`src/rtl/uart_pkg.sv`:
```
// Shared UART definitions: FSM state encoding, default bit timing, frame size.
// Latency: n/a (types and constants only).
// Backpressure: n/a.
package uart_pkg;

  // Receiver/transmitter state encoding, shared by both directions
  typedef enum logic [2:0] {
    ST_IDLE,
    ST_START,
    ST_DATA,
    ST_STOP,
    ST_BREAK
  } uart_state_t;

  // 50 MHz core clock / 115200 baud
  localparam int CLKS_PER_BIT_DEF = 434;

  // Data bits carried in one frame
  localparam int FRAME_DATA_BITS = 8;

  // Width of the per-bit cycle counter
  localparam int CLK_CNT_W = 9;

endpackage

```
`src/rtl/uart_rx_if.sv`:
```
// Byte-level output channel of the UART receiver plus its status pulses.
// Latency: n/a (wires only).
// Backpressure: consumer drives rx_ready; a byte moves when rx_valid && rx_ready.
interface uart_rx_if;
  import uart_pkg::*;

  logic [FRAME_DATA_BITS-1:0] rx_data;
  logic                       rx_valid;
  logic                       rx_ready;
  logic                       rx_frame_err;
  logic                       rx_overrun;
  logic                       rx_busy;

  // Receiver side: produces bytes and status
  modport master (
    output rx_data, rx_valid, rx_frame_err, rx_overrun, rx_busy,
    input  rx_ready
  );

  // Consumer side: takes bytes and watches status
  modport slave (
    input  rx_data, rx_valid, rx_frame_err, rx_overrun, rx_busy,
    output rx_ready
  );

endinterface

```
`src/rtl/uart_sync2.sv`:
```
// Two-flop synchronizer bringing an asynchronous level into the rx_clk domain.
// Latency: 2 rx_clk cycles.
// Backpressure: none; the input is sampled every cycle.
module uart_sync2 #(
  parameter logic RESET_VAL = 1'b1
) (
  input  logic rx_clk,
  input  logic rx_rst_n,
  input  logic async_in,
  output logic sync_out
);

  logic meta_q;

  // Shift the async level through two flops; both reset to the idle level
  always_ff @(posedge rx_clk or negedge rx_rst_n) begin
    if (!rx_rst_n) begin
      meta_q   <= RESET_VAL;
      sync_out <= RESET_VAL;
    end else begin
      meta_q   <= async_in;
      sync_out <= meta_q;
    end
  end

endmodule

```
`src/rtl/uart_rx.sv`:
```
// UART receiver: 8N1 frames, mid-bit sampling, one-byte holding register.
// Latency: byte presented the cycle after the stop bit is sampled (mid stop bit + 2-cycle sync).
// Backpressure: none on the line; a byte completing while one is still held is dropped and flagged.
module uart_rx
  import uart_pkg::*;
#(
  parameter int CLKS_PER_BIT = CLKS_PER_BIT_DEF,
  parameter int DATA_BITS    = FRAME_DATA_BITS
) (
  input  logic       rx_clk,
  input  logic       rx_rst_n,
  input  logic       rx_input,
  uart_rx_if.master  rx_if
);

  localparam logic [CLK_CNT_W-1:0] HALF_CNT = CLK_CNT_W'(CLKS_PER_BIT / 2 - 1);
  localparam logic [CLK_CNT_W-1:0] FULL_CNT = CLK_CNT_W'(CLKS_PER_BIT - 1);
  localparam logic [2:0]           LAST_BIT = 3'(DATA_BITS - 1);

  uart_state_t          state;
  logic [CLK_CNT_W-1:0] clk_count;
  logic [2:0]           bit_idx;
  logic [7:0]           shift_reg;
  logic                 rx_sync;
  logic                 byte_done;

  uart_sync2 #(
    .RESET_VAL (1'b1)
  ) u_sync (
    .rx_clk   (rx_clk),
    .rx_rst_n (rx_rst_n),
    .async_in (rx_input),
    .sync_out (rx_sync)
  );

  // A good stop bit at its sample point completes the byte in shift_reg
  assign byte_done = (state == ST_STOP) && (clk_count == FULL_CNT) && rx_sync;

  // Frame FSM: start detect, mid-bit sampling, stop check, break hold-off
  always_ff @(posedge rx_clk or negedge rx_rst_n) begin
    if (!rx_rst_n) begin
      state              <= ST_IDLE;
      clk_count          <= '0;
      bit_idx            <= '0;
      shift_reg          <= '0;
      rx_if.rx_frame_err <= 1'b0;
      rx_if.rx_busy      <= 1'b0;
    end else begin
      rx_if.rx_frame_err <= 1'b0;
      case (state)
        ST_IDLE: begin
          clk_count <= '0;
          bit_idx   <= '0;
          if (!rx_sync) begin
            state         <= ST_START;
            rx_if.rx_busy <= 1'b1;
          end
        end
        ST_START: begin
          if (clk_count == HALF_CNT) begin
            clk_count <= '0;
            bit_idx   <= '0;
            if (!rx_sync) begin
              state <= ST_DATA;
            end else begin
              // Line went back high before mid start bit: treat as noise
              state         <= ST_IDLE;
              rx_if.rx_busy <= 1'b0;
            end
          end else begin
            clk_count <= clk_count + 1'b1;
          end
        end
        ST_DATA: begin
          if (clk_count == FULL_CNT) begin
            clk_count          <= '0;
            shift_reg[bit_idx] <= rx_sync;
            if (bit_idx == LAST_BIT) begin
              bit_idx <= '0;
              state   <= ST_STOP;
            end else begin
              bit_idx <= bit_idx + 1'b1;
            end
          end else begin
            clk_count <= clk_count + 1'b1;
          end
        end
        ST_STOP: begin
          if (clk_count == FULL_CNT) begin
            clk_count <= '0;
            if (rx_sync) begin
              state         <= ST_IDLE;
              rx_if.rx_busy <= 1'b0;
            end else begin
              // Bad stop bit: drop the byte and wait out the low line
              rx_if.rx_frame_err <= 1'b1;
              shift_reg          <= '0;
              state              <= ST_BREAK;
            end
          end else begin
            clk_count <= clk_count + 1'b1;
          end
        end
        ST_BREAK: begin
          clk_count <= '0;
          if (rx_sync) begin
            state         <= ST_IDLE;
            rx_if.rx_busy <= 1'b0;
          end
        end
        default: begin
          state         <= ST_IDLE;
          clk_count     <= '0;
          bit_idx       <= '0;
          rx_if.rx_busy <= 1'b0;
        end
      endcase
    end
  end

  // Holding register: load on completion if empty or draining, else flag overrun
  always_ff @(posedge rx_clk or negedge rx_rst_n) begin
    if (!rx_rst_n) begin
      rx_if.rx_data    <= '0;
      rx_if.rx_valid   <= 1'b0;
      rx_if.rx_overrun <= 1'b0;
    end else begin
      rx_if.rx_overrun <= 1'b0;
      if (byte_done && (!rx_if.rx_valid || rx_if.rx_ready)) begin
        rx_if.rx_data  <= shift_reg;
        rx_if.rx_valid <= 1'b1;
      end else begin
        if (byte_done) begin
          rx_if.rx_overrun <= 1'b1;
        end
        if (rx_if.rx_valid && rx_if.rx_ready) begin
          rx_if.rx_valid <= 1'b0;
        end
      end
    end
  end

endmodule

```
`src/flat_wrapper.sv`:
```
// flat-port wrapper written by rule: the top's interface ports become plain ports
module uart_rx_flat import uart_pkg::*;
#(
  parameter int CLKS_PER_BIT = CLKS_PER_BIT_DEF,
  parameter int DATA_BITS    = FRAME_DATA_BITS
)
  (rx_clk, rx_rst_n, rx_input, rx_if_rx_data, rx_if_rx_valid, rx_if_rx_frame_err, rx_if_rx_overrun, rx_if_rx_busy, rx_if_rx_ready);
  uart_rx_if rx_if_i ();
  input  logic rx_clk;
  input  logic rx_rst_n;
  input  logic rx_input;
  output wire logic [$bits(rx_if_i.rx_data)-1:0] rx_if_rx_data;
  output wire logic [$bits(rx_if_i.rx_valid)-1:0] rx_if_rx_valid;
  output wire logic [$bits(rx_if_i.rx_frame_err)-1:0] rx_if_rx_frame_err;
  output wire logic [$bits(rx_if_i.rx_overrun)-1:0] rx_if_rx_overrun;
  output wire logic [$bits(rx_if_i.rx_busy)-1:0] rx_if_rx_busy;
  input wire logic [$bits(rx_if_i.rx_ready)-1:0] rx_if_rx_ready;
  assign rx_if_rx_data = rx_if_i.rx_data;
  assign rx_if_rx_valid = rx_if_i.rx_valid;
  assign rx_if_rx_frame_err = rx_if_i.rx_frame_err;
  assign rx_if_rx_overrun = rx_if_i.rx_overrun;
  assign rx_if_rx_busy = rx_if_i.rx_busy;
  assign rx_if_i.rx_ready = rx_if_rx_ready;
  uart_rx #(.CLKS_PER_BIT(CLKS_PER_BIT), .DATA_BITS(DATA_BITS)) u_core (.rx_clk(rx_clk), .rx_rst_n(rx_rst_n), .rx_input(rx_input), .rx_if(rx_if_i));
endmodule
```
`config.mk`:
```
export PLATFORM = asap7
export DESIGN_NAME = uart_rx_flat
export DESIGN_NICKNAME = d
export VERILOG_FILES = /design/src/rtl/uart_pkg.sv /design/src/rtl/uart_rx_if.sv /design/src/rtl/uart_sync2.sv /design/src/rtl/uart_rx.sv /design/src/flat_wrapper.sv
export SDC_FILE = /design/constraint.sdc
export NUM_CORES = 1
export LEC_CHECK = 0
export BUFFER_PORTS_ARGS = -buffer_cell BUFx2_ASAP7_75t_R
export CAP_MARGIN = 30
export CORE_MARGIN = 1
export CORE_UTILIZATION = 45
export CORNER = WC
export DETAILED_ROUTE_END_ITERATION = 7
export PLACE_DENSITY = 0.7
export SETUP_SLACK_MARGIN = 15.0
export SYNTH_ARGS = -nofsm -noshare
export SYNTH_HDL_FRONTEND = slang
export SYNTH_SLANG_ARGS = --single-unit
```
`constraint.sdc`:
```
# times in ps, capacitances in fF
create_clock -name rx_clk -period 420 [get_ports rx_clk]
set_input_delay 0 -clock rx_clk [delete_from_list [all_inputs] [get_ports rx_clk]]
set_output_delay 0 -clock rx_clk [all_outputs]
set_load 3 [all_outputs]
```
# After elaboration in Yosys (flattened, before gate mapping)
# Cells that the tools add are included.
# word_totals
regBits,37
inputBits,4
out_inout_bits,12
word_cells,82
# classes
add_sub_neg,2
order_cmp,2
eq_ne,14
mux,35
bitwise,2
n_reduce_logical,16
# ops
op,count
3-bit 2-to-1 mux,10
8-bit 2-to-1 mux,3
9-bit 2-to-1 mux,2
9-bit one-hot mux with 2 select lines,1
8-bit one-hot mux with 2 select lines,1
3-bit one-hot mux with 5 select lines,1
1-bit 2-to-1 mux,12
"9-bit by 1-bit adder with 9-bit output, second input constant",1
"9-bit by 8-bit equality test with 1-bit output, second input constant",1
"9-bit equality test, second input constant",1
3-bit one-hot mux with 3 select lines,1
8-bit bitwise mux,1
"2-bit inequality test, second input constant",4
4-bit AND reduction,2
"3-bit by 2-bit equality test with 1-bit output, second input constant",2
"3-bit equality test, second input constant",2
"2-bit by 1-bit inequality test with 1-bit output, second input constant",3
6-bit AND reduction,1
1-bit logical AND,5
1-bit one-hot mux with 5 select lines,1
"3-bit by 4-bit < comparator with 1-bit output, second input constant",1
2-bit nonzero test,2
2-bit OR reduction,2
"3-bit by 1-bit adder with 3-bit output, second input constant",1
9 further kinds,10

# Depth between registers and ports, before layout
# Gate-level depths: netlist of run 1.
# depth
word_depth,7
ltp_mapped,8
mapped_depth_nobuf,6

# Hierarchy
# Synthesis of run 1 repeated with hierarchy kept, for this count alone.
# unflattened
cells_unflattened,218
hier_area_um2,30.560
# by_module_without_submodules
mod,n_inst,cells_per_inst,area_each_um2,seq_area_each_um2
uart_rx,1,213,29.612,13.268
uart_sync2,1,5,0.948,0.758

# Worst setup path after synthesis of run 1
# Ideal clock, no wire load.
# synth_path
path_kind,register to register
startpoint,register u_core.clk_count[0]
endpoint,"register, netlist name u_core.rx_if.rx_data[0]"
setup_ps,34.3
t_arrival_ps,398.8
required_ps,385.7
setup_slack_ps,-13.1
path_stages_with_launch,7
n_path_buf,1
synth_period_minus_slack_ps,433.1
cell_sequence,DFFASRHQNx1 > INVx3 > AND4x1 > AND4x2 > AND5x2 > BUFx6f > OA21x2
# synth_between
elab_chain_cells,4
# synth_lines
element,line_no,rtl
from (decl),uart_rx.sv:21,logic [CLK_CNT_W-1:0] clk_count;
from (signal assigned),uart_rx.sv:71,clk_count <= clk_count + 1'b1;
from (signal assigned),uart_rx.sv:85,clk_count <= clk_count + 1'b1;
from (signal assigned),uart_rx.sv:101,clk_count <= clk_count + 1'b1;
9-bit equality test,uart_rx.sv:37,assign byte_done = (state == ST_STOP) && (clk_count == FULL_CNT) && rx_sync;
1-bit logical AND (2 in series),uart_rx.sv:37,
1-bit logical AND,uart_rx.sv:129,if (byte_done && (!rx_if.rx_valid || rx_if.rx_ready)) begin
# No other way between the ends.
# A chain may end at the register's enable or synchronous reset.

# Worst setup path after layout of run 1
# layout_path
startpoint,register u_core.clk_count[0]
endpoint,register u_core.bit_idx[2]
# layout_between
elab_chain_cells,3
elab_cells_between_ends,5
cone_classes,4 x eq/ne; 1 x reduce/logical
# layout_lines
element,line_no,rtl
9-bit by 8-bit equality test with 1-bit output or 9-bit equality test (tied branches),"uart_rx.sv:60, uart_rx.sv:75",
2-bit by 1-bit inequality test with 1-bit output (no line),-,
3-bit AND reduction (no line) (*),-,
to (signal assigned),uart_rx.sv:82,bit_idx <= bit_idx + 1'b1;
to (decl),uart_rx.sv:22,logic [2:0] bit_idx;
# Mark *: on every way between the ends. The rest lies on a longest branch, timed or not.

==> run_results.csv, run 1 <==
group,metric,value,unit
critical_path,worstSetupEndpointType,"flip-flop",
synth,number_of_distinct_standard_cells_referenced_by_the_synthesized_netlist,35,
min_path,hp-class,"input port to flip-flop",
critical_path,cp_data_required_time,475,ps
detailed_routing,vias,2004,
critical_path,ordered_cell_list_for_the_critical_path,"INVx3 > AND4x1 > AND4x2 > OA211x2 > AO21x1 > OA21x2",
detailed_routing,post-route-drc-count,0,
global_route,grt_pass1_wl,821,um
timing,sum_of_negative_setup_slack,0,ps
clocking,cts_inserted_buffers,5,
detailed_routing,drtIter0Drc,17,
clocking,worst_skew_pair.late_latency,81,ps
die,floorplan.rows,29,
global_route,grt_start_max_net_pins,20,
synth,yosysMostFrequentCell,"DFFASRHQNx1_ASAP7_75t_R",
synth,synth_area_leaders,"DFFASRHQNx1_ASAP7_75t_R, NAND2x1_ASAP7_75t_R, AO21x1_ASAP7_75t_R",
synth,library_cell_with_the_largest_summed_area_after_synthesis,"DFFASRHQNx1_ASAP7_75t_R",
timing,worst_pin_slew,130,ps
critical_path,path_delay_family,"compound AO/OA/AOI/OAI gates",
job,drv_cap,0,
timing,finClkSkew,9.04,ps
timing,slew_viol_final,0,
clocking,clk_root_buffer_cell,"BUFx2_ASAP7_75t_R",
synth,synth_warn,1,
critical_path,path_buf_inv,1,
critical_path,critical_path_cell_count,6,
critical_path,critical_path.max_stage_delay,120,ps
placed_design,place_hpwl,355,um
die,dieHeight,9.95,um
detailed_routing,wl_m3,254,um
global_route,first_global_vias,1826,
timing,timing.max_slew.rel_slack,0.594,
critical_path,worstPathArrival,467,ps
placed_design,detailed_place.area,33.4,um^2
clocking,tritoncts_num_sinks,37,
detailed_routing,drtAntennaViolNets,0,
final_layout,finish.instance_area,35.7,um^2
synth,syn-cell-area,28.5,um^2
min_path,hold-path-cell-count,5,
synth,cell_count_after_synthesis,200,
detailed_routing,route.final.wire_length,488,um
detailed_routing,detailroute.wirelength.m4,40,um
die,design.core.area,61.7,um^2
timing,setup_repair_after_global_routing_missed_its_margin,"true",
final_layout,share_of_cells_above_drive_strength_1,0.340,
clocking,clock_tree.htree_level_count,2,
timing,timing_hold_violations_final,0,
synth,synth_seq_cells,37,
detailed_routing,route.layer.m2.wl,180,um
synth,synth.yosys.seq_area_share,0.493,
timing,final_period_minus_worst_setup_slack,412,ps
final_layout,largest_register_ff_count,9,
critical_path,cp-start-kind,"flip-flop",
die,die_x,9.95,um
detailed_routing,drt-wirelength-per-cell,1.41,um
synth,synth-main-ff-cell,"DFFASRHQNx1_ASAP7_75t_R",
final_layout,antenna-diode-count,0,
timing,timing.final.crit_share,0.980,
clocking,cts.reportedPaths.clkPinSlew,55,ps
final_layout,nFillCells,340,
final_layout,design.final.nets,291,
synth,post_synth.cell_area_avg,0.142,um^2
die,io-pin-count,16,
run_status,outcome,"finished, final reports clean",
synth,synth_async_sr_flop_share,1.00,
clocking,cts_tree,"done",
clocking,cts_buffer_depth,2,
detailed_routing,number_of_vias_per_cell_after_detailed_routing,5.79,
power_and_ir_drop,cell_leakage_power,0.407,uW
critical_path,criticalPathCategory,"flip-flop to flip-flop",
placed_design,place.port_buffers,15,
final_layout,area.growth.synth_to_final,25.6,%
detailed_routing,dr.pass1.iters,2,
critical_path,rr_worst_depth,6,
global_route,grt_remaining_overflow,0,
power_and_ir_drop,power.ir.vdd_worst,1430,uV
placed_design,gp_congestion,0.514,
synth,synth_top_cell_area_share,0.493,
critical_path,crit_path_max_fanout,7,
timing,clock.fmax,2430,MHz
timing,timing.final.setup_violations,0,
power_and_ir_drop,cellPowerDensity,2880,nW/um^2
synth,synth_commonest_cells,"DFFASRHQNx1_ASAP7_75t_R, INVx1_ASAP7_75t_R, NAND2x1_ASAP7_75t_R",
critical_path,cpMaxStageDelayCell,"DFFASRHQNx1_ASAP7_75t_R",
global_route,grt_use_total,0.0640,
die,start_util,0.461,
die,fp.dieArea,99.0,um^2
[worst min-delay path: cells and delay by family]
| kind | cells | cell delay [ps] |
|---|---|---|
| buffers and inverters | 3 | 67 |
| and+or+nand+nor | 2 | 45 |
[cell type report]
cell class / instances / area [um^2] / share of cell area
Sequential cell: 37 / 14.0 / 0.392
Multi-Input combinational cell: 124 / 12.4 / 0.347
Timing Repair Buffer: 52 / 3.92 / 0.110
Tap cell: 58 / 1.69 / 0.0473
Tie cell: 37 / 1.62 / 0.0453
Inverter: 30 / 1.37 / 0.0384
Clock buffer: 6 / 0.539 / 0.0151
Clock inverter: 2 / 0.160 / 0.00449
[report_power, final]
group	internal, uW	switching [uW]
Sequential	49.1	0.268
Clock	17.6	28.6
Combinational	2.02	4.86
Total	68.8	33.8
[final timing paths]
check,startpoint,endpoint,slack [ps]
max reg2reg,u_core.clk_count[0],u_core.bit_idx[2],8
max in group asynchronous,rx_rst_n,u_core.u_sync.sync_out,325
min in group asynchronous,rx_rst_n,u_core.rx_if.rx_data[1],16
min,rx_if_rx_ready,u_core.rx_if.rx_overrun,0.5
min reg2reg,u_core.u_sync.meta_q,u_core.u_sync.sync_out,69
max,u_core.clk_count[0],u_core.bit_idx[2],8
[placed cells by master, fill, tap and decap left out, types with 4 or more instances in the layout]
cell type	count
AO21x1_ASAP7_75t_R	21
NAND2x1_ASAP7_75t_R	22
INVx1_ASAP7_75t_R	27
DFFASRHQNx1_ASAP7_75t_R	37
BUFx3_ASAP7_75t_R	4
OR3x1_ASAP7_75t_R	9
OR2x2_ASAP7_75t_R	4
BUFx2_ASAP7_75t_R	52
OAI21x1_ASAP7_75t_R	4
AOI21x1_ASAP7_75t_R	5
TIEHIx1_ASAP7_75t_R	37
AND3x1_ASAP7_75t_R	12
AND2x2_ASAP7_75t_R	11
OA21x2_ASAP7_75t_R	9
NOR2x1_ASAP7_75t_R	5
[repair_timing]
action | in CTS | in global routing
cloned | 1 | 0
resized for setup | 2 | 2
setup buffers | 3 | 3
pin swaps | 3 | 8
setup endpoints to repair | 17 | 31
hold buffers | 10 | 0
endpoints found under the hold margin | 21 | 0
[metal layers]
layer,vias to the layer above,global-route usage,part of all wire
M7,-,0,0
M1,800,-,-
M4,12,0.0190,0.082
M6,0,0,0
M2,1107,0.136,0.37
M3,85,0.135,0.52
M5,0,0.0211,0.025
[logic make-up after synthesis]
family          Yosys count  share of synthesized area
simple gates             74                      0.241
flops                    37                      0.493
compound gates           46                      0.166
other cells               1                    0.00154
fa+ha+maj                 1                    0.00461
xor+xnor                  2                     0.0118
buf+inv                  39                     0.0825
[stage by stage]
| step | setup slack (ps) | utilization | instances | hold WS, ps | power (uW) |
|---|---|---|---|---|---|
| 5_1_grt | -3.96 | 0.579 | 346 | 0.612 | 106 |
| 6_report | 8.50 | 0.579 | 346 | 0.534 | 103 |
| 3_3_place_gp | 11.0 | 0.542 | 321 | 6.84 | 56.9 |
| 3_5_place_dp | 5.29 | 0.542 | 321 | 7.71 | 57.0 |
| 2_1_floorplan | -6.77 | - | 236 | -42.8 | 54.4 |
| 4_1_cts | 7.65 | 0.571 | 343 | 0.245 | 103 |
No activity file was read; power rests on OpenSTA's default activity.
==> run 2: changes to the inputs <==
Settings changed: REMOVE_ABC_BUFFERS set to 1.
==> run 2 against run 1 <==
Against the previous run:
- the flow now finishes with violations (setup timing)
- clock power rose by 21%
- register-to-register slack worse by 13 ps
- combinational power down 0.7%
- via count grew 4.1%
- cell area rose by 2.3%
- die area did not move
- sequential cell count unchanged
- sequential power about the same
- maximum frequency decreased by 3.1%
- count of clock-buffer cells in the layout up 2
- sequential share of layout area decreased by 0.88 points
- setup slack got worse by 13 ps
- critical endpoint is now u_core.rx_if.rx_data[6]
==> run_results.csv, run 2 (synthesis gave the netlist of run 1 again) <==
group,metric,value,unit
critical_path,criticalPathCategory,"flip-flop to flip-flop",
clocking,cts_buffer_depth,2,
final_layout,largest_register_ff_count,9,
min_path,worstHoldEndpoint,"u_core.rx_if.rx_valid",
global_route,first_global_vias,1949,
critical_path,reg2reg_setup_slack,-5,ps
min_path,hp_start,"rx_if_rx_ready",
timing,timing.final.setup_violations,9,
timing,timing.final.crit_share,1.01,
detailed_routing,number_of_vias_per_cell_after_detailed_routing,5.85,
critical_path,cp_data_required_time,472,ps
timing,worst_pin_slew,201,ps
global_route,grt_remaining_overflow,0,
detailed_routing,dr.pass1.iters,2,
job,drv_cap,0,
timing,clock.fmax,2360,MHz
final_layout,share_of_cells_above_drive_strength_1,0.358,
critical_path,worstSetupEndpointType,"flip-flop",
final_layout,postLayoutCoreUtil,0.592,
placed_design,gp_congestion,0.520,
die,floorplan.rows,29,
detailed_routing,drtAntennaViolNets,0,
final_layout,design.final.nets,302,
critical_path,rr_worst_depth,6,
final_layout,finish.instance_area,36.6,um^2
clocking,cts_inserted_buffers,5,
run_status,failed_checks,"setup timing",
final_layout,antenna-diode-count,0,
placed_design,detailed_place.area,33.7,um^2
final_layout,layout_common_cells,"BUFx2_ASAP7_75t_R, DFFASRHQNx1_ASAP7_75t_R, TIEHIx1_ASAP7_75t_R, INVx1_ASAP7_75t_R, NAND2x1_ASAP7_75t_R",
min_path,hp-class,"input port to flip-flop",
timing,setup_repair_after_global_routing_missed_its_margin,"true",
die,start_util,0.461,
min_path,hold-path-cell-count,5,
clocking,tritoncts_num_sinks,37,
run_status,outcome,"finished, violations left",
power_and_ir_drop,cellPowerDensity,3090,nW/um^2
clocking,clock_tree.htree_level_count,2,
clocking,worst_skew_pair.late_latency,78,ps
timing,timing.max_slew.rel_slack,0.372,
global_route,grt_pass1_wl,842,um
placed_design,place.port_buffers,15,
detailed_routing,drt-wirelength-per-cell,1.41,um
die,die_x,9.95,um
power_and_ir_drop,power.ir.vdd_worst,1040,uV
die,io-pin-count,16,
clocking,cts.reportedPaths.clkPinSlew,52,ps
detailed_routing,route.final.wire_length,505,um
power_and_ir_drop,report.power.total,113,uW
clocking,clk_root_buffer_cell,"BUFx2_ASAP7_75t_R",
critical_path,rr_endpoint,"u_core.rx_if.rx_data[6]",
timing,post-route-worst-setup-slack,-4.58,ps
detailed_routing,post-route-drc-count,0,
die,design.core.area,61.7,um^2
critical_path,crit_path_max_fanout,6,
die,dieHeight,9.95,um
critical_path,regToRegStartpoint,"u_core.clk_count[0]",
global_route,grt_start_max_net_pins,30,
detailed_routing,drtIter0Drc,14,
timing,final_period_minus_worst_setup_slack,425,ps
placed_design,place_hpwl,350,um
final_layout,area.growth.synth_to_final,28.4,%
global_route,grt_use_total,0.0653,
power_and_ir_drop,cell_leakage_power,0.428,uW
detailed_routing,vias,2087,
critical_path,worstPathArrival,476,ps
die,fp.dieArea,99.0,um^2
final_layout,most_common_cell_after_layout_fill_and_taps_aside,"BUFx2_ASAP7_75t_R",
timing,timing_hold_violations_final,0,
timing,slew_viol_final,0,
critical_path,cp-start-kind,"flip-flop",
clocking,cts_tree,"done",
timing,finClkSkew,8.50,ps
-- run 2: metal layers --
layer	vias up	track usage	wire length [um]
M7	-	0	0
M6	0	0	0
M5	0	0.0121	8
M4	11	0.0203	42
M3	85	0.143	270
M2	1170	0.139	183
M1	821	-	-
-- run 2: worst max path at each step --
| stage | cells past startpoint | from | end |
|---|---|---|---|
| global placement | 7 | u_core.clk_count[0] | u_core.shift_reg[1] |
| global route | 7 | u_core.clk_count[0] | u_core.shift_reg[3] |
| finish | 6 | u_core.clk_count[0] | u_core.rx_if.rx_data[6] |
| floorplan | 5 | u_core.clk_count[0] | u_core.rx_if.rx_data[0] |
| detailed placement | 7 | u_core.clk_count[0] | u_core.shift_reg[3] |
| CTS | 7 | u_core.clk_count[0] | u_core.shift_reg[3] |
-- run 2: timing repair --
action                                  in CTS  in global routing
endpoints found under the setup margin      20                 26
resized for setup                            4                  1
pin swaps                                   13                  7
endpoints found under the hold margin       34                  5
gates cloned                                 1                  0
hold buffers                                12                  1
setup buffers                                4                  5
-- run 2: layout make-up --
cell class              instances  area [um^2]
fillers                       342         25.2
flip-flops and latches         37         14.0
multi-input cells             124         12.3
repair buffers                 63         4.65
well taps                      58         1.69
tie cells                      37         1.62
inverters                      30         1.37
clock buffers                   8        0.919
-- run 2: power breakdown --
group	internal, uW	total, uW	switching (uW)
Combinational	2.12	7.15	4.69
Sequential	49.1	49.7	0.508
Clock	29.8	56.0	26.2
-- run 2: metrics by stage --
step | hold WS [ps] | setup slack, ps | std cells | setup TNS, ps
floorplan | -42.8 | -12.0 | 227 | -91.6
global placement | 6.80 | 5.63 | 326 | 0
detailed placement | 6.88 | -1.11 | 326 | -1.53
CTS | 0.546 | -4.37 | 351 | -10.1
global route | 0.319 | -13.4 | 357 | -132
finish | 3.62 | -4.58 | 357 | -27.7
-- run 2: worst max-delay path, stage by stage, from the launching register on --
cell and delay [ps]:
DFFASRHQNx1_ASAP7_75t_R 122, INVx3_ASAP7_75t_R 19, AND4x1_ASAP7_75t_R 47, AND4x2_ASAP7_75t_R 69, BUFx3_ASAP7_75t_R 35, AND5x2_ASAP7_75t_R 68
OA21x2_ASAP7_75t_R 40
==> run 3: changes to the inputs <==
Settings changed: ABC_AREA set to 1, PLACE_DENSITY 0.7 to 0.69.
==> run 3 against run 2 <==
Against the previous run:
- the run now ends clean
- sequential share of layout area down 4.5 points
- register-to-register slack gained 38 ps
- synthesized area increased by 17%
- cell count increased by 9.2%
- critical endpoint is now u_core.rx_if.rx_busy
==> run_results.csv, run 3 <==
group,metric,value,unit
power_and_ir_drop,cell_leakage_power,0.445,uW
final_layout,share_of_cells_above_drive_strength_1,0.277,
clocking,cts.reportedPaths.clkPinSlew,49,ps
synth,syn-cell-area,33.3,um^2
synth,number_of_distinct_standard_cells_referenced_by_the_synthesized_netlist,26,
critical_path,rr_worst_depth,7,
synth,cell_count_after_synthesis,232,
detailed_routing,vias,2176,
die,dieHeight,10.6,um
final_layout,largest_register_ff_count,9,
critical_path,ordered_cell_list_for_the_critical_path,"NAND2x1 > NOR2x1 > AOI21x1 > NAND3x1 > INVx1 > NAND2x1 > OAI21x1",
critical_path,critical-path-top-cell-by-count,"NAND2x1_ASAP7_75t_R",
die,io-pin-count,16,
synth,library_cell_with_the_largest_summed_area_after_synthesis,"DFFASRHQNx1_ASAP7_75t_R",
synth,synth_area_leaders,"DFFASRHQNx1_ASAP7_75t_R, OAI21x1_ASAP7_75t_R, NAND3x1_ASAP7_75t_R",
placed_design,place.port_buffers,15,
synth,post_synth.cell_area_avg,0.144,um^2
power_and_ir_drop,cellPowerDensity,2620,nW/um^2
synth,synth.yosys.seq_area_share,0.421,
global_route,first_global_vias,2054,
detailed_routing,number_of_vias_per_cell_after_detailed_routing,5.58,
synth,synth_warn,1,
final_layout,nFillCells,372,
power_and_ir_drop,net_switching,33.8,uW
job,drv_cap,0,
die,design.core.area,71.4,um^2
final_layout,layout_common_cells,"BUFx2_ASAP7_75t_R, OAI21x1_ASAP7_75t_R, DFFASRHQNx1_ASAP7_75t_R, TIEHIx1_ASAP7_75t_R, INVx1_ASAP7_75t_R",
min_path,hp-class,"input port to flip-flop",
critical_path,cp-start-kind,"flip-flop",
placed_design,place_hpwl,400,um
detailed_routing,route.layer.m2.wl,195,um
timing,finClkSkew,8.06,ps
final_layout,multiInputGateArea,17.1,um^2
critical_path,criticalPathCategory,"flip-flop to flip-flop",
global_route,grt_remaining_overflow,0,
timing,post-route-worst-setup-slack,33.5,ps
detailed_routing,dr.pass1.iters,2,
power_and_ir_drop,combPwrFrac,0.107,
clocking,cts_inserted_buffers,5,
synth,synth_commonest_cells,"OAI21x1_ASAP7_75t_R, DFFASRHQNx1_ASAP7_75t_R, INVx1_ASAP7_75t_R",
final_layout,finish.instance_area,41.4,um^2
detailed_routing,drtAntennaViolNets,0,
final_layout,area.growth.synth_to_final,24.2,%
synth,synth_async_sr_flop_share,1.00,
timing,clock.fmax,2590,MHz
critical_path,rr_endpoint,"u_core.rx_if.rx_busy",
timing,worst_pin_slew,196,ps
detailed_routing,route.final.wire_length,527,um
power_and_ir_drop,report.power.total,109,uW
final_layout,design.final.nets,332,
critical_path,cp_data_required_time,476,ps
synth,synth_top_cell_area_share,0.421,
timing,slew_viol_final,0,
critical_path,critical_path.max_stage_delay,133,ps
critical_path,cp_capture_point,"u_core.rx_if.rx_busy",
synth,synth_seq_cells,37,
clocking,clk_root_buffer_cell,"BUFx2_ASAP7_75t_R",
synth,synth-main-ff-cell,"DFFASRHQNx1_ASAP7_75t_R",
timing,timing.max_slew.rel_slack,0.386,
placed_design,gp_congestion,0.520,
run_status,outcome,"finished, final reports clean",
global_route,grt_use_total,0.0635,
final_layout,most_common_cell_after_layout_fill_and_taps_aside,"BUFx2_ASAP7_75t_R",
detailed_routing,post-route-drc-count,0,
clocking,cts_tree,"done",
critical_path,cpMaxStageDelayCell,"DFFASRHQNx1_ASAP7_75t_R",
final_layout,fin_cells,390,
detailed_routing,detailroute.wirelength.m4,35,um
global_route,grt_pass1_wl,916,um
power_and_ir_drop,power_switching_share,0.311,
placed_design,dpl_worst_slack,13.6,ps
global_route,grt_start_max_net_pins,30,
placed_design,detailed_place.area,38.8,um^2
timing,setup_repair_after_global_routing_missed_its_margin,"false",
critical_path,regToRegStartpoint,"u_core.state[2]",
clocking,worst_skew_pair.late_latency,78,ps
detailed_routing,drt-wirelength-per-cell,1.35,um
detailed_routing,drtIter0Drc,37,
clocking,tritoncts_num_sinks,37,
die,die_x,10.6,um
timing,final_period_minus_worst_setup_slack,387,ps
die,start_util,0.467,
timing,timing.final.setup_violations,0,
die,floorplan.rows,31,
clocking,cts_buffer_depth,2,
power_and_ir_drop,p_int,74.3,uW
critical_path,reg2reg_setup_slack,33,ps
critical_path,worstSetupEndpointType,"flip-flop",
min_path,hp_start,"rx_input",
power_and_ir_drop,seqPwrFrac,0.493,
synth,yosysMostFrequentCell,"OAI21x1_ASAP7_75t_R",
final_layout,area.sequential,14.0,um^2
critical_path,critical_path.startpoint,"u_core.state[2]",
timing,worst_hold_margin,20.3,ps
clocking,clock_tree.htree_level_count,2,
final_layout,antenna-diode-count,0,
critical_path,crit_path_max_fanout,6,
die,fp.dieArea,112,um^2
timing,timing.final.crit_share,0.920,
timing,timing_hold_violations_final,0,
detailed_routing,wl_m3,285,um
power_and_ir_drop,power.ir.vdd_worst,1130,uV
critical_path,worstPathArrival,442,ps
power_and_ir_drop,clock_power_share,0.399,
placed_design,dp_cell_count,359,
-- run 3: cell count changes in the layout (fill, tap and decap cells not counted), sizes merged, moves of 5 or more --
cell,delta
OR3,-6
INV,+7
BUF,-5
OA21,-8
AO21,-17
NOR2,+20
OAI21,+36
NAND3,+14
NOR3,+13
-- run 3: routing by layer --
layer  global-route usage  part of all wire
M2                  0.139              0.37
M3                  0.132              0.54
M4                 0.0171             0.066
M5                 0.0208             0.021
M6                      0                 0
M7                      0                 0
-- run 3: power groups by stage --
stage / registers (uW) / logic (uW) / clock network (uW)
3_3_place_gp: 55.3 / 10.1 / 0
6_report: 53.6 / 11.6 / 43.3
4_1_cts: 53.5 / 11.7 / 44.4
3_5_place_dp: 55.3 / 10.1 / 0
2_1_floorplan: 55.4 / 6.29 / 0
5_1_grt: 53.6 / 12.5 / 46.7
-- run 3: metrics by stage --
stage / utilization / TNS, ps
6_report: 0.579 / 0
5_1_grt: 0.579 / 0
4_1_cts: 0.566 / 0
3_5_place_dp: 0.543 / 0
3_3_place_gp: 0.543 / 0
2_1_floorplan: - / -121
-- run 3: area by class of cell --
class	instances	area share
tie cells	37	0.0391
well taps	62	0.0437
clock buffers	7	0.0148
multi-input cells	151	0.413
inverters	37	0.0409
repair buffers	59	0.110
flip-flops and latches	37	0.339
-- run 3: what timing repair did --
item,4_1_cts,5_1_grt
hold endpoints to repair,42,0
endpoints found under the setup margin,6,10
resized for setup,1,2
pin swaps,0,2
hold buffers,12,0
setup buffers,1,11
-- run 3: how the worst min path moves through the flow --
stage,to,slack (ps),cells past startpoint
2_1_floorplan,u_core.u_sync.meta_q,-43,0
3_3_place_gp,u_core.u_sync.meta_q,7,1
3_5_place_dp,u_core.u_sync.meta_q,7,1
4_1_cts,u_core.u_sync.meta_q,15,5
5_1_grt,u_core.u_sync.meta_q,14,5
6_report,u_core.u_sync.meta_q,20,5
-- run 3: cell families (layout without fill, tap and decap cells) --
| kind of cell | Yosys count | in the layout | synth area share |
|---|---|---|---|
| other cells | 1 | 37 | 0.00131 |
| xor+xnor | 1 | 1 | 0.00481 |
| buf+inv | 43 | 103 | 0.0670 |
| simple gates | 103 | 103 | 0.345 |
| compound gates | 47 | 47 | 0.161 |
| flops | 37 | 37 | 0.421 |
-- run 3: critical path: cells and delay by family, from the launching register on --
family                 cells  cell delay, ps
AOI/OAI and AO/OA          2              64
buffers and inverters      1              21
DFF                        1             133
and+or+nand+nor            4             146
